===== src/rtl/alarm_pkg.sv =====
// Shared types and default constants for the alarm ringing controller.
// The ALARM_BEEP_PATTERN_EN build macro is consumed in alarm_ring_ctrl.sv.
package alarm_pkg;

   typedef enum logic [1:0] {
      ST_IDLE,
      ST_RING,
      ST_SNOOZE,
      ST_DONE
   } state_t;

   localparam int DEF_RING_SEC   = 60;
   localparam int DEF_SNOOZE_SEC = 300;
   localparam int DEF_MAX_SNOOZE = 3;

   function automatic int max_int(input int a, input int b);
      return (a > b) ? a : b;
   endfunction

endpackage


===== src/rtl/alarm_ring_ctrl_sec_countdown.sv =====
// Seconds down-counter: counts 1 Hz ticks after a load and flags the tick that
// takes it from 1 to 0.
module sec_countdown #(
   parameter int WIDTH = 9
) (
   input  logic             clk,
   input  logic             rst_n,
   input  logic             load,
   input  logic             clear,
   input  logic             tick,
   input  logic [WIDTH-1:0] load_val,
   output logic [WIDTH-1:0] value,
   output logic             expire
);

   assign expire = tick && (value == WIDTH'(1));

   // NOTE: sequential state uses non-blocking assignments so every register
   // samples pre-edge values, independent of statement order.
   always_ff @(posedge clk or negedge rst_n) begin
      if (!rst_n) begin
         value <= '0;
      end else if (clear) begin
         value <= '0;
      end else if (load) begin
         value <= load_val;
      end else if (tick && (value != '0)) begin
         value <= value - WIDTH'(1);
      end
   end

endmodule


===== src/rtl/alarm_ring_ctrl.sv =====
// Alarm ringing controller: IDLE/RING/SNOOZE/DONE with snooze limit and auto-stop.
// Define ALARM_BEEP_PATTERN_EN for a buzzer that toggles each second while ringing.
module alarm_ring_ctrl
   import alarm_pkg::*;
#(
   parameter int RING_SEC   = DEF_RING_SEC,
   parameter int SNOOZE_SEC = DEF_SNOOZE_SEC,
   parameter int MAX_SNOOZE = DEF_MAX_SNOOZE
) (
   input  logic       clk,
   input  logic       rst_n,
   input  logic       tick_1hz,
   input  logic       match,
   input  logic       alarm_en,
   input  logic       snooze_btn,
   input  logic       stop_btn,
   output logic       buzzer,
   output logic       ringing,
   output logic       snoozing,
   output logic [2:0] snooze_cnt,
   output logic       auto_rst
);

   localparam int TW = $clog2(max_int(RING_SEC, SNOOZE_SEC) + 1);
   localparam logic [TW-1:0] RING_LD   = TW'(RING_SEC);
   localparam logic [TW-1:0] SNOOZE_LD = TW'(SNOOZE_SEC);
   localparam logic [2:0]    MAX_CNT   = 3'(MAX_SNOOZE);

   state_t          state;
   logic            t_load;
   logic            t_clear;
   logic [TW-1:0]   t_val;
   logic [TW-1:0]   t_value;
   logic            t_expire;
   logic            snooze_ok;

   // Only counting below the limit keeps snooze_cnt saturated, never wrapped.
   assign snooze_ok = snooze_btn && (snooze_cnt < MAX_CNT);

   // Timer control is decoded combinationally so a load lands on the same
   // edge as the state change and the Nth tick after entry is the expiry.
   // NOTE: every always_comb output gets a default first to avoid latches.
   always_comb begin
      t_load  = 1'b0;
      t_clear = 1'b0;
      t_val   = RING_LD;
      if (!alarm_en) begin
         t_clear = 1'b1;
      end else begin
         unique case (state)
            ST_IDLE:   t_load = match;
            ST_RING: begin
               if (stop_btn || t_expire) begin
                  t_clear = 1'b1;
               end else if (snooze_ok) begin
                  t_load = 1'b1;
                  t_val  = SNOOZE_LD;
               end
            end
            ST_SNOOZE: begin
               if (stop_btn)      t_clear = 1'b1;
               else if (t_expire) t_load  = 1'b1;
            end
            default: ;
         endcase
      end
   end

   sec_countdown #(.WIDTH(TW)) u_timer (
      .clk      (clk),
      .rst_n    (rst_n),
      .load     (t_load),
      .clear    (t_clear),
      .tick     (tick_1hz),
      .load_val (t_val),
      .value    (t_value),
      .expire   (t_expire)
   );

   // NOTE: every register here is reset asynchronously so outputs drop the
   // instant rst_n falls, not at the next clock edge.
   always_ff @(posedge clk or negedge rst_n) begin
      if (!rst_n) begin
         state      <= ST_IDLE;
         snooze_cnt <= '0;
         buzzer     <= 1'b0;
         ringing    <= 1'b0;
         snoozing   <= 1'b0;
         auto_rst   <= 1'b0;
      end else begin
         auto_rst <= 1'b0;
         if (!alarm_en) begin
            auto_rst   <= (state == ST_RING) || (state == ST_SNOOZE);
            state      <= ST_IDLE;
            snooze_cnt <= '0;
            buzzer     <= 1'b0;
            ringing    <= 1'b0;
            snoozing   <= 1'b0;
         end else begin
            unique case (state)
               ST_IDLE: begin
                  if (match) begin
                     state      <= ST_RING;
                     snooze_cnt <= '0;
                     buzzer     <= 1'b1;
                     ringing    <= 1'b1;
                  end
               end
               ST_RING: begin
                  if (stop_btn || t_expire) begin
                     state    <= ST_DONE;
                     auto_rst <= 1'b1;
                     buzzer   <= 1'b0;
                     ringing  <= 1'b0;
                  end else if (snooze_ok) begin
                     state      <= ST_SNOOZE;
                     snooze_cnt <= snooze_cnt + 3'd1;
                     auto_rst   <= 1'b1;
                     buzzer     <= 1'b0;
                     ringing    <= 1'b0;
                     snoozing   <= 1'b1;
                  end else begin
`ifdef ALARM_BEEP_PATTERN_EN
                     if (tick_1hz) buzzer <= ~buzzer;
`endif
                  end
               end
               ST_SNOOZE: begin
                  if (stop_btn) begin
                     state    <= ST_DONE;
                     snoozing <= 1'b0;
                  end else if (t_expire) begin
                     state    <= ST_RING;
                     buzzer   <= 1'b1;
                     ringing  <= 1'b1;
                     snoozing <= 1'b0;
                  end
               end
               ST_DONE: begin
                  // Hold until the comparator releases so the same second cannot retrigger.
                  if (!match) state <= ST_IDLE;
               end
               default: state <= ST_IDLE;
            endcase
         end
      end
   end

endmodule


===== config.mk =====
export PLATFORM = ihp-sg13g2
export DESIGN_NAME = alarm_ring_ctrl
export DESIGN_NICKNAME = d
export VERILOG_FILES = /design/src/rtl/alarm_pkg.sv /design/src/rtl/alarm_ring_ctrl_sec_countdown.sv /design/src/rtl/alarm_ring_ctrl.sv
export SDC_FILE = /design/constraint.sdc
export NUM_CORES = 1
export LEC_CHECK = 0
export BUFFER_PORTS_ARGS = -buffer_cell sg13g2_buf_4
export CAP_MARGIN = 40
export CORE_AREA = 17 17 80 83
export DETAILED_ROUTE_END_ITERATION = 10
export DIE_AREA = 0 0 97 100
export GPL_ROUTABILITY_DRIVEN = 0
export PLACE_DENSITY = 0.72
export SYNTH_ARGS = -nofsm -noshare
export SYNTH_HDL_FRONTEND = slang
export SYNTH_SLANG_ARGS = --single-unit

===== constraint.sdc =====
create_clock -name clk -period 1.2 [get_ports clk]
set_input_delay 0.18 -clock clk [delete_from_list [all_inputs] [get_ports clk]]
set_output_delay 0.18 -clock clk [all_outputs]
set_load 0.03 [all_outputs]

==> impl_metrics.py, run 1 <==
metrics = {
    "clock_network": {
        "worstSkewPairLatency_ps": 200,
        "h-tree-depth": 2,
        "cts.sinks": 17,
        "cts_tree": "built",
        "cts_buffers": 5,
        "root_buffer": "buf_2",
        "ctsHoldBuffers": 0,
        "clock_path_buffers": 2,
        "path_clk_slew_ps": 70,
    },
    "setup_path": {
        "critPathLaunch": "u_timer.value[5]$_DFFE_PN0P_",
        "cpMaxStageDelayCell": "or4_1",
        "worstSetupPathType": "reg2reg",
        "r2r_slack_ps": -20,
        "cp-end-kind": "flip-flop",
        "rr_endpoint": "u_timer.value[0]$_DFFE_PN0P_",
        "critPathLaunchType": "flip-flop",
        "rr_startpoint": "u_timer.value[5]$_DFFE_PN0P_",
        "worstPathArrival_ps": 1290,
        "cp.depth": 6,
        "crit_required_ps": 1270,
        "endpoint": "u_timer.value[0]$_DFFE_PN0P_",
        "cp_max_fo": 4,
        "crit_family": "simple AND/OR/NAND/NOR gates",
        "path_buf_inv": 1,
        "max_stage_delay_ps": 260,
        "r2r_cells": 6,
        "crit_chain": "or4_1, or3_1, a221oi_1, o21ai_1, buf_4, nor2_1",
    },
    "die": {
        "core_area_mm2": 0.00377,
        "nWellTaps": 0,
        "die_area_mm2": 0.00970,
        "start_util": 0.496,
        "die_w_um": 97,
        "fp.dieH_um": 100,
        "rows": 16,
        "io_pins": 14,
    },
    "drt": {
        "ant_nets": 0,
        "drc": 0,
        "finalWirelength_mm": 3.63,
        "num_vias": 1003,
        "drt_iter0_drc": 66,
        "wl_per_cell_um": 22.7,
        "drt-vias-per-instance": 6.27,
        "drtPass1Iterations": 4,
    },
    "run_status": {
        "status": "finished, violations left",
        "violations": "negative setup slack",
    },
    "layout": {
        "antennaDiodeCount": 0,
        "fill_cells": 197,
        "fin_util": 0.613,
        "syn_to_final_growth_pct": 23.6,
        "drive_gt1_frac": 0.256,
        "postLayoutCellArea_mm2": 0.00232,
        "layout_common_cells": "buf_4 (14), buf_1 (14), nor2_1 (13)",
        "nNetsFinal": 166,
    },
    "sta": {
        "min_period_ps": 1220,
        "fin_crit_sh": 1.01,
        "finalClockSkew_ps": 15.8,
        "drv_fanout": 0,
        "fin_tns_setup_ps": -35.9,
        "report.final.slew_viol_count": 0,
        "layout_setup_ws_ps": -16.4,
        "setup_viol": 3,
        "slew_headroom": 0.905,
        "clock.fmax_ghz": 0.822,
        "tightest_slew_ps": 239,
        "final-hold-violation-count": 0,
        "rsz0062_at_grt": "yes",
    },
    "global_route": {
        "grt_usage": 0.0550,
        "grt_max_degree": 9,
        "grt_antenna_before_repair": 0,
        "grt_pass1_wl_mm": 5.54,
        "grt_pass1_vias": 977,
        "grt-ovfl-total": 0,
    },
    "placed_design": {
        "hpwlAfterDp_mm": 2.57,
        "dpl_cell_area_mm2": 0.00213,
        "port_buffers": 13,
    },
    "logic_synthesis": {
        "synth_xor_area_frac": 0.0155,
        "synth-compound-area-share": 0.166,
        "syn-num-nets": 128,
        "yosysSeqAreaShare": 0.445,
        "synth_warnings": 1,
        "netlist_instances": 121,
        "synth_comb_area_leader": "simple AND/OR/NAND/NOR gates",
        "synthTopCellsByArea": "dfrbpq_1 (44%), a21oi_1 (5.8%), o21ai_1 (5.8%), nor2_1 (5.0%), a21o_1 (3.4%)",
        "synth_top_area_cell": "dfrbpq_1",
        "ys_ff_latch": 17,
        "synth_ff_type": "dfrbpq_1",
        "syn_area_mm2": 0.00187,
        "synth_top_area_frac": 0.445,
        "synth-simple-area-share": 0.321,
        "yosys-mux-area-fraction": 0.0291,
        "synth_area_per_cell_um2": 15.5,
        "synth_cell_types": 29,
    },
    "power_and_ir_drop": {
        "ir_worst_vdd_mv": 4.02,
        "power_density_mw_per_mm2": 730,
        "p_leak_nw": 104,
    },
    "run": {
        "max-cap-violations": 0,
    },
    "min_path": {
        "min_path_type": "in2async",
    },
}
[state kept, by name, indices dropped and copies added, names as in the netlist]
| signal | count |
|---|---|
| auto_rst | 1 |
| ringing | 1 |
| snooze_cnt | 3 |
| snoozing | 1 |
| state | 2 |
| u_timer.value | 9 |
[logic make-up after synthesis]
kind of cell              Yosys count
muxes                               3
xor gates and xnor gates            2
DFF                                17
buffers and inverters               7
and+or+nand+nor                    61
AOI/OAI and AO/OA                  31
[per-stage QoR]
stage / hold slack, ps / worst slack [ps] / power, W / instances
after floorplan: 270 / 97.5 / 0.00126 / 121
final: 168 / -16.4 / 0.00169 / 160
after global routing: 128 / -60.0 / 0.00179 / 160
after global placement: 287 / 39.9 / 0.00139 / 144
after detailed placement: 296 / 0.527 / 0.00140 / 144
after CTS: 155 / 5.27 / 0.00164 / 153
[cell type report]
cell class | count | area (um^2) | area share
multi-input cells | 97 | 1030 | 0.445
repair buffers | 34 | 359 | 0.155
inverters | 4 | 21.8 | 0.00940
clock inverters | 3 | 16.3 | 0.00705
clock buffers | 5 | 45.4 | 0.0196
flip-flops and latches | 17 | 842 | 0.364
[per-layer routing]
| metal | routed length, um | GRT usage | share of wire | up-vias |
|---|---|---|---|---|
| Metal1 | - | - | - | 517 |
| Metal2 | 1850 | 0.133 | 0.51 | 455 |
| Metal3 | 1630 | 0.0927 | 0.45 | 28 |
| Metal4 | 119 | 0 | 0.033 | 3 |
| Metal5 | 27 | 0 | 0.0074 | - |
[where the power goes]
group          total (W)  switching [W]  internal (W)
Clock           0.000230       0.000140     0.0000905
Sequential      0.000946      0.0000539      0.000892
Combinational   0.000512       0.000279      0.000233
[how the worst min path moves through the flow]
stage / slack (ps) / to / start
global route: 130 / snooze_cnt[1]$_DFFE_PN0P_ / rst_n
finish: 170 / snooze_cnt[1]$_DFFE_PN0P_ / rst_n
detailed placement: 300 / snooze_cnt[2]$_DFFE_PN0P_ / snooze_cnt[2]$_DFFE_PN0P_
CTS: 160 / snooze_cnt[1]$_DFFE_PN0P_ / rst_n
global placement: 290 / snooze_cnt[2]$_DFFE_PN0P_ / snooze_cnt[2]$_DFFE_PN0P_
floorplan: 270 / snooze_cnt[2]$_DFFE_PN0P_ / alarm_en
[repair_timing]
item | 4_1_cts | 5_1_grt
setup buffers | 1 | 7
setup endpoints to repair | 4 | 11
pin swaps | 1 | 12
gates resized for setup | 0 | 12
cloned | 0 | 0
[cells in the mapped netlist (2+ instances only)]
library cell	n
a21o_1	5
a21oi_1	12
and2_1	3
and3_1	2
buf_1	2
dfrbpq_1	17
inv_1	4
mux2_1	3
nand2_1	6
nand2b_1	5
nand3_1	5
nand3b_1	5
nor2_1	13
nor2b_1	5
nor3_1	6
nor4_1	2
nor4_2	2
o21ai_1	12
or3_1	2
No activity file was read; power rests on OpenSTA's default activity.
==> run 2, diff against run 1 <==
--- a/config.mk
+++ b/config.mk
@@ -11,7 +11,7 @@
 export DETAILED_ROUTE_END_ITERATION = 10
 export DIE_AREA = 0 0 97 100
 export GPL_ROUTABILITY_DRIVEN = 0
-export PLACE_DENSITY = 0.72
+export PLACE_DENSITY = 0.69
 export SYNTH_ARGS = -nofsm -noshare
 export SYNTH_HDL_FRONTEND = slang
 export SYNTH_SLANG_ARGS = --single-unit
==> constraint.sdc (replaced) <==
create_clock -name clk -period 1.5 [get_ports clk]
set_input_delay 0.075 -clock clk [delete_from_list [all_inputs] [get_ports clk]]
set_output_delay 0.075 -clock clk [all_outputs]
set_load 0.03 [all_outputs]
==> impl_metrics.py, run 2 (synthesis results as in run 1) <==
metrics = {
    "setup_path": {
        "cpMaxStageDelayCell": "or4_1",
        "critPathLaunchType": "flip-flop",
        "cp.depth": 5,
        "crit_chain": "or4_1, or3_1, a221oi_1, o21ai_1, nor2b_1",
        "path_buf_inv": 0,
        "cp_max_fo": 5,
        "max_stage_delay_ps": 280,
        "cp-end-kind": "flip-flop",
        "crit_required_ps": 1560,
        "crit_family": "simple AND/OR/NAND/NOR gates",
        "critPathLaunch": "u_timer.value[6]$_DFFE_PN0P_",
        "worstPathArrival_ps": 1330,
        "r2r_cells": 5,
        "worstSetupPathType": "reg2reg",
        "rr_startpoint": "u_timer.value[6]$_DFFE_PN0P_",
    },
    "min_path": {
        "hold_path_startpoint": "alarm_en",
        "hold_depth": 2,
        "min_path_type": "in2reg",
    },
    "drt": {
        "finalWirelength_mm": 3.42,
        "metal4_wirelength_um": 82,
        "metal3_length_mm": 1.24,
        "num_vias": 912,
        "ant_nets": 0,
        "drc": 0,
        "drt-vias-per-instance": 6.29,
        "drtPass1Iterations": 4,
        "wl_per_cell_um": 23.6,
        "wl_metal2_mm": 2.10,
        "drt_iter0_drc": 72,
    },
    "layout": {
        "nNetsFinal": 151,
        "regMostFlops": "u_timer.value",
        "layout_common_cells": "dfrbpq_1 (17), nor2_1 (13), buf_4 (13)",
        "top_regs": "u_timer.value (9), snooze_cnt (3), state (2)",
        "syn_to_final_growth_pct": 14.4,
        "antennaDiodeCount": 0,
        "drive_gt1_frac": 0.166,
        "fill_cells": 226,
        "largest_reg_flops": 9,
        "postLayoutCellArea_mm2": 0.00214,
        "mostFrequentLayoutCell": "dfrbpq_1",
    },
    "power_and_ir_drop": {
        "power_density_mw_per_mm2": 600,
        "pwr-share-seq": 0.584,
        "power.switching_w": 0.000351,
        "clkPwrFrac": 0.138,
        "p_leak_nw": 110,
        "ir_worst_vdd_mv": 3.63,
        "p_comb_frac": 0.278,
        "intPower_w": 0.000935,
        "p_sw_frac": 0.273,
    },
    "clock_network": {
        "cts_tree": "built",
        "clock_path_buffers": 2,
        "cts-resized-gates": 0,
        "cts_buffers": 5,
        "h-tree-depth": 2,
        "cts.sinks": 17,
        "cts_setup_buffers": 0,
        "ctsHoldBuffers": 0,
        "root_buffer": "buf_2",
        "path_clk_slew_ps": 50,
        "worstSkewPairLatency_ps": 190,
    },
    "placed_design": {
        "hpwlAfterDp_mm": 2.72,
        "port_buffers": 13,
        "dpl_cell_area_mm2": 0.00208,
    },
    "global_route": {
        "grt-ovfl-total": 0,
        "grt_antenna_before_repair": 0,
        "grt_pass1_vias": 936,
        "grt_usage": 0.0562,
        "grt_max_degree": 9,
        "grt_pass1_wl_mm": 5.76,
    },
    "die": {
        "io_pins": 14,
        "die_w_um": 97,
        "rows": 16,
        "core_area_mm2": 0.00377,
        "start_util": 0.496,
        "fp.dieH_um": 100,
        "die_area_mm2": 0.00970,
        "nWellTaps": 0,
    },
    "sta": {
        "min_period_ps": 1270,
        "tightest_slew_ps": 323,
        "finalClockSkew_ps": 9.19,
        "report.final.slew_viol_count": 0,
        "final-hold-violation-count": 0,
        "slew_headroom": 0.871,
        "setup_viol": 0,
        "fin_crit_sh": 0.846,
        "clock.fmax_ghz": 0.788,
        "fin_tns_setup_ps": 0,
        "drv_fanout": 0,
        "rsz0062_at_grt": "no",
    },
    "run_status": {
        "status": "completed",
    },
    "run": {
        "max-cap-violations": 0,
    },
}
run 2: power groups by stage:
stage	sequential [W]	clock, W	combinational, W
6_report	0.000751	0.000178	0.000358
2_1_floorplan	0.000764	0	0.000247
4_1_cts	0.000751	0.000182	0.000359
3_5_place_dp	0.000761	0	0.000356
5_1_grt	0.000757	0.000207	0.000402
3_3_place_gp	0.000758	0	0.000350
run 2: worst reg2reg max path, delay by kind of cell (launching register included):
family	cells	stage delay (ps)
compound gates	2	350
flops	1	220
simple gates	3	560
run 2: layout make-up:
class                   count  area [um^2]  area share
multi-input cells          97          994       0.464
flip-flops and latches     17          833       0.389
repair buffers             19          232       0.108
clock buffers               5         45.4      0.0212
inverters                   4         21.8      0.0102
clock inverters             3         16.3     0.00762
run 2: stage by stage:
step / power, W / utilization / hold WS (ps) / cells / worst slack [ps]
after detailed placement: 0.00112 / 0.551 / 264 / 137 / 257
final: 0.00129 / 0.568 / 72.7 / 145 / 231
after global placement: 0.00111 / 0.551 / 261 / 137 / 321
after floorplan: 0.00101 / - / 165 / 121 / 398
after CTS: 0.00129 / 0.568 / 66.2 / 145 / 225
after global routing: 0.00137 / 0.568 / 52.2 / 145 / 144
run 2: metal layers:
layer	global-route usage	vias up	share of wire
Metal3	0.0706	19	0.36
Metal4	0	0	0.024
Metal1	-	489	-
Metal2	0.169	404	0.61
Metal5	0	-	0
run 2: worst paths after layout:
check,endpoint,slack [ps]
hold reg to reg,snooze_cnt[2]$_DFFE_PN0P_,310
hold / removal,snooze_cnt[2]$_DFFE_PN0P_,70
setup reg to reg,u_timer.value[7]$_DFFE_PN0P_,230
setup / recovery,u_timer.value[7]$_DFFE_PN0P_,230
min in group asynchronous,u_timer.value[4]$_DFFE_PN0P_,80
max in group asynchronous,u_timer.value[7]$_DFFE_PN0P_,1120
==> run 3, diff against run 2 <==
--- a/config.mk
+++ b/config.mk
@@ -11,7 +11,7 @@
 export DETAILED_ROUTE_END_ITERATION = 10
 export DIE_AREA = 0 0 97 100
 export GPL_ROUTABILITY_DRIVEN = 0
-export PLACE_DENSITY = 0.69
+export PLACE_DENSITY = 0.72
 export SYNTH_ARGS = -nofsm -noshare
 export SYNTH_HDL_FRONTEND = slang
 export SYNTH_SLANG_ARGS = --single-unit
==> constraint.sdc (replaced) <==
create_clock -name clk -period 1.1 [get_ports clk]
set_input_delay 0.055 -clock clk [delete_from_list [all_inputs] [get_ports clk]]
set_output_delay 0.055 -clock clk [all_outputs]
set_load 0.03 [all_outputs]
==> impl_metrics.py, run 3 (synthesis results as in run 1) <==
metrics = {
    "global_route": {
        "grt_max_degree": 9,
        "grt_util_metal3": 0.0908,
        "grt-ovfl-total": 0,
        "grt_usage": 0.0574,
        "globalRoutemetal4Util": 0,
        "grt_pass1_vias": 1041,
        "gr-max-usage-layer": "Metal2",
        "grt_pass1_wl_mm": 5.80,
        "grt_antenna_before_repair": 0,
        "metal2_usage": 0.147,
    },
    "run_status": {
        "violations": "negative setup slack",
        "status": "finished, violations left",
    },
    "layout": {
        "mostFrequentLayoutCell": "buf_1",
        "top_regs": "u_timer.value (9), snooze_cnt (3), state (2)",
        "drive_gt1_frac": 0.184,
        "syn_to_final_growth_pct": 30.1,
        "nNetsFinal": 185,
        "layout_common_cells": "buf_1 (35), dfrbpq_1 (17), buf_4 (13)",
        "regMostFlops": "u_timer.value",
        "postLayoutCellArea_mm2": 0.00244,
        "fin_util": 0.646,
        "antennaDiodeCount": 0,
        "largest_reg_flops": 9,
    },
    "setup_path": {
        "worstPathArrival_ps": 1260,
        "r2r_cells": 8,
        "worstSetupPathType": "reg2reg",
        "cp-end-kind": "flip-flop",
        "critPathLaunchType": "flip-flop",
        "crit_required_ps": 1180,
        "cp_max_fo": 3,
    },
    "power_and_ir_drop": {
        "p_comb_frac": 0.336,
        "power_density_mw_per_mm2": 773,
        "clkPwrFrac": 0.134,
        "pwr-share-seq": 0.530,
        "power.switching_w": 0.000529,
        "p_sw_frac": 0.281,
        "p_leak_nw": 95.7,
        "ir_worst_vdd_mv": 6.88,
        "intPower_w": 0.00135,
    },
    "die": {
        "fp.dieH_um": 100,
        "start_util": 0.496,
        "io_pins": 14,
        "die_w_um": 97,
        "core_area_mm2": 0.00377,
        "rows": 16,
        "nWellTaps": 0,
        "die_area_mm2": 0.00970,
    },
    "clock_network": {
        "cts_buffers": 5,
        "worstSkewPairLatency_ps": 200,
        "cts.sinks": 17,
        "cts_tree": "built",
        "root_buffer": "buf_2",
        "path_clk_slew_ps": 60,
        "clock_path_buffers": 2,
        "h-tree-depth": 2,
    },
    "sta": {
        "min_period_ps": 1170,
        "fin_tns_setup_ps": -476,
        "tightest_slew_ps": 262,
        "final-hold-violation-count": 0,
        "finalClockSkew_ps": 10.4,
        "report.final.slew_viol_count": 0,
        "drv_fanout": 0,
        "fin_crit_sh": 1.07,
        "rsz0062_at_grt": "yes",
        "setup_viol": 15,
        "clock.fmax_ghz": 0.852,
        "slew_headroom": 0.895,
        "layout_setup_ws_ps": -73.6,
    },
    "placed_design": {
        "port_buffers": 13,
        "hpwlAfterDp_mm": 2.72,
        "dpl_cell_area_mm2": 0.00225,
    },
    "drt": {
        "drt_iter0_drc": 84,
        "drc": 0,
        "wl_per_cell_um": 21.6,
        "drtPass1Iterations": 4,
        "num_vias": 1100,
        "drt-vias-per-instance": 6.15,
        "ant_nets": 0,
        "finalWirelength_mm": 3.86,
    },
    "run": {
        "max-cap-violations": 0,
    },
    "min_path": {
        "hold_depth": 2,
        "min_path_type": "in2reg",
    },
}
==> run 3: changes by cell type in the layout (fill, tap and decap cells not counted) <==
| cell | change |
|---|---|
| nor2_1 | -1 |
| nor3_2 | +1 |
| buf_2 | +4 |
| a21oi_1 | -1 |
| nand2_2 | +1 |
| a21oi_2 | +1 |
| nor2_2 | +1 |
| buf_1 | +29 |
| nand2_1 | -1 |
| nor4_1 | -1 |
| nor3_1 | -1 |
| nor4_2 | +1 |
| dlygate4sd3_1 | +1 |
==> run 3: per-layer routing <==
metal,part of all wire,routed length (um)
Metal5,0,0
Metal4,0.062,238
Metal3,0.42,1630
Metal2,0.52,1990
==> run 3: critical path, stage by stage, from the launching register on <==
cell and delay, ps:
dfrbpq_1 190, or4_1 240, nor4_2 150, buf_1 110, buf_2 80, a21o_1 120, buf_2 90, a21oi_2 30
nor2_1 50
==> run 3: timing repair <==
action,4_1_cts,5_1_grt
gates resized for setup,0,8
hold buffers,0,1
setup buffers,0,10
endpoints found under the setup margin,5,16
pin swaps,4,12
hold endpoints to repair,0,1
gates cloned,0,0
==> run 3: final cells by class <==
cell class                 instances  area [um^2]
inverter                           4         21.8
clock inverter                     3         16.3
multi-input combinational         97         1030
timing repair buffer              53          495
fill                             200         1340
clock buffer                       5         45.4
sequential                        17          833
==> run 3: stage by stage <==
stage | hold slack, ps | std cells | setup slack, ps | total power (W)
2_1_floorplan | 145 | 121 | 1.80 | 0.00138
3_3_place_gp | 230 | 160 | 2.76 | 0.00157
3_5_place_dp | 233 | 160 | -23.7 | 0.00158
4_1_cts | 18.7 | 168 | -23.9 | 0.00183
5_1_grt | 19.5 | 179 | -135 | 0.00199
6_report | 41.5 | 179 | -73.6 | 0.00188
==> run 3: power groups by stage <==
stage	Sequential, W	Clock [W]	Combinational, W
finish	0.000999	0.000252	0.000634
global route	0.00100	0.000289	0.000695
CTS	0.000999	0.000257	0.000571
detailed placement	0.00102	0	0.000562
global placement	0.00101	0	0.000559
floorplan	0.00104	0	0.000337
==> run 3: worst paths after layout <==
check	start	to	slack, ps
setup / recovery	u_timer.value[8]$_DFFE_PN0P_	u_timer.value[4]$_DFFE_PN0P_	-70
max in group asynchronous	rst_n	u_timer.value[1]$_DFFE_PN0P_	420
min in group asynchronous	rst_n	state[0]$_DFFE_PN0P_	390
hold reg to reg	snooze_cnt[2]$_DFFE_PN0P_	snooze_cnt[2]$_DFFE_PN0P_	310
setup reg to reg	u_timer.value[8]$_DFFE_PN0P_	u_timer.value[4]$_DFFE_PN0P_	-70
hold / removal	alarm_en	snooze_cnt[2]$_DFFE_PN0P_	40
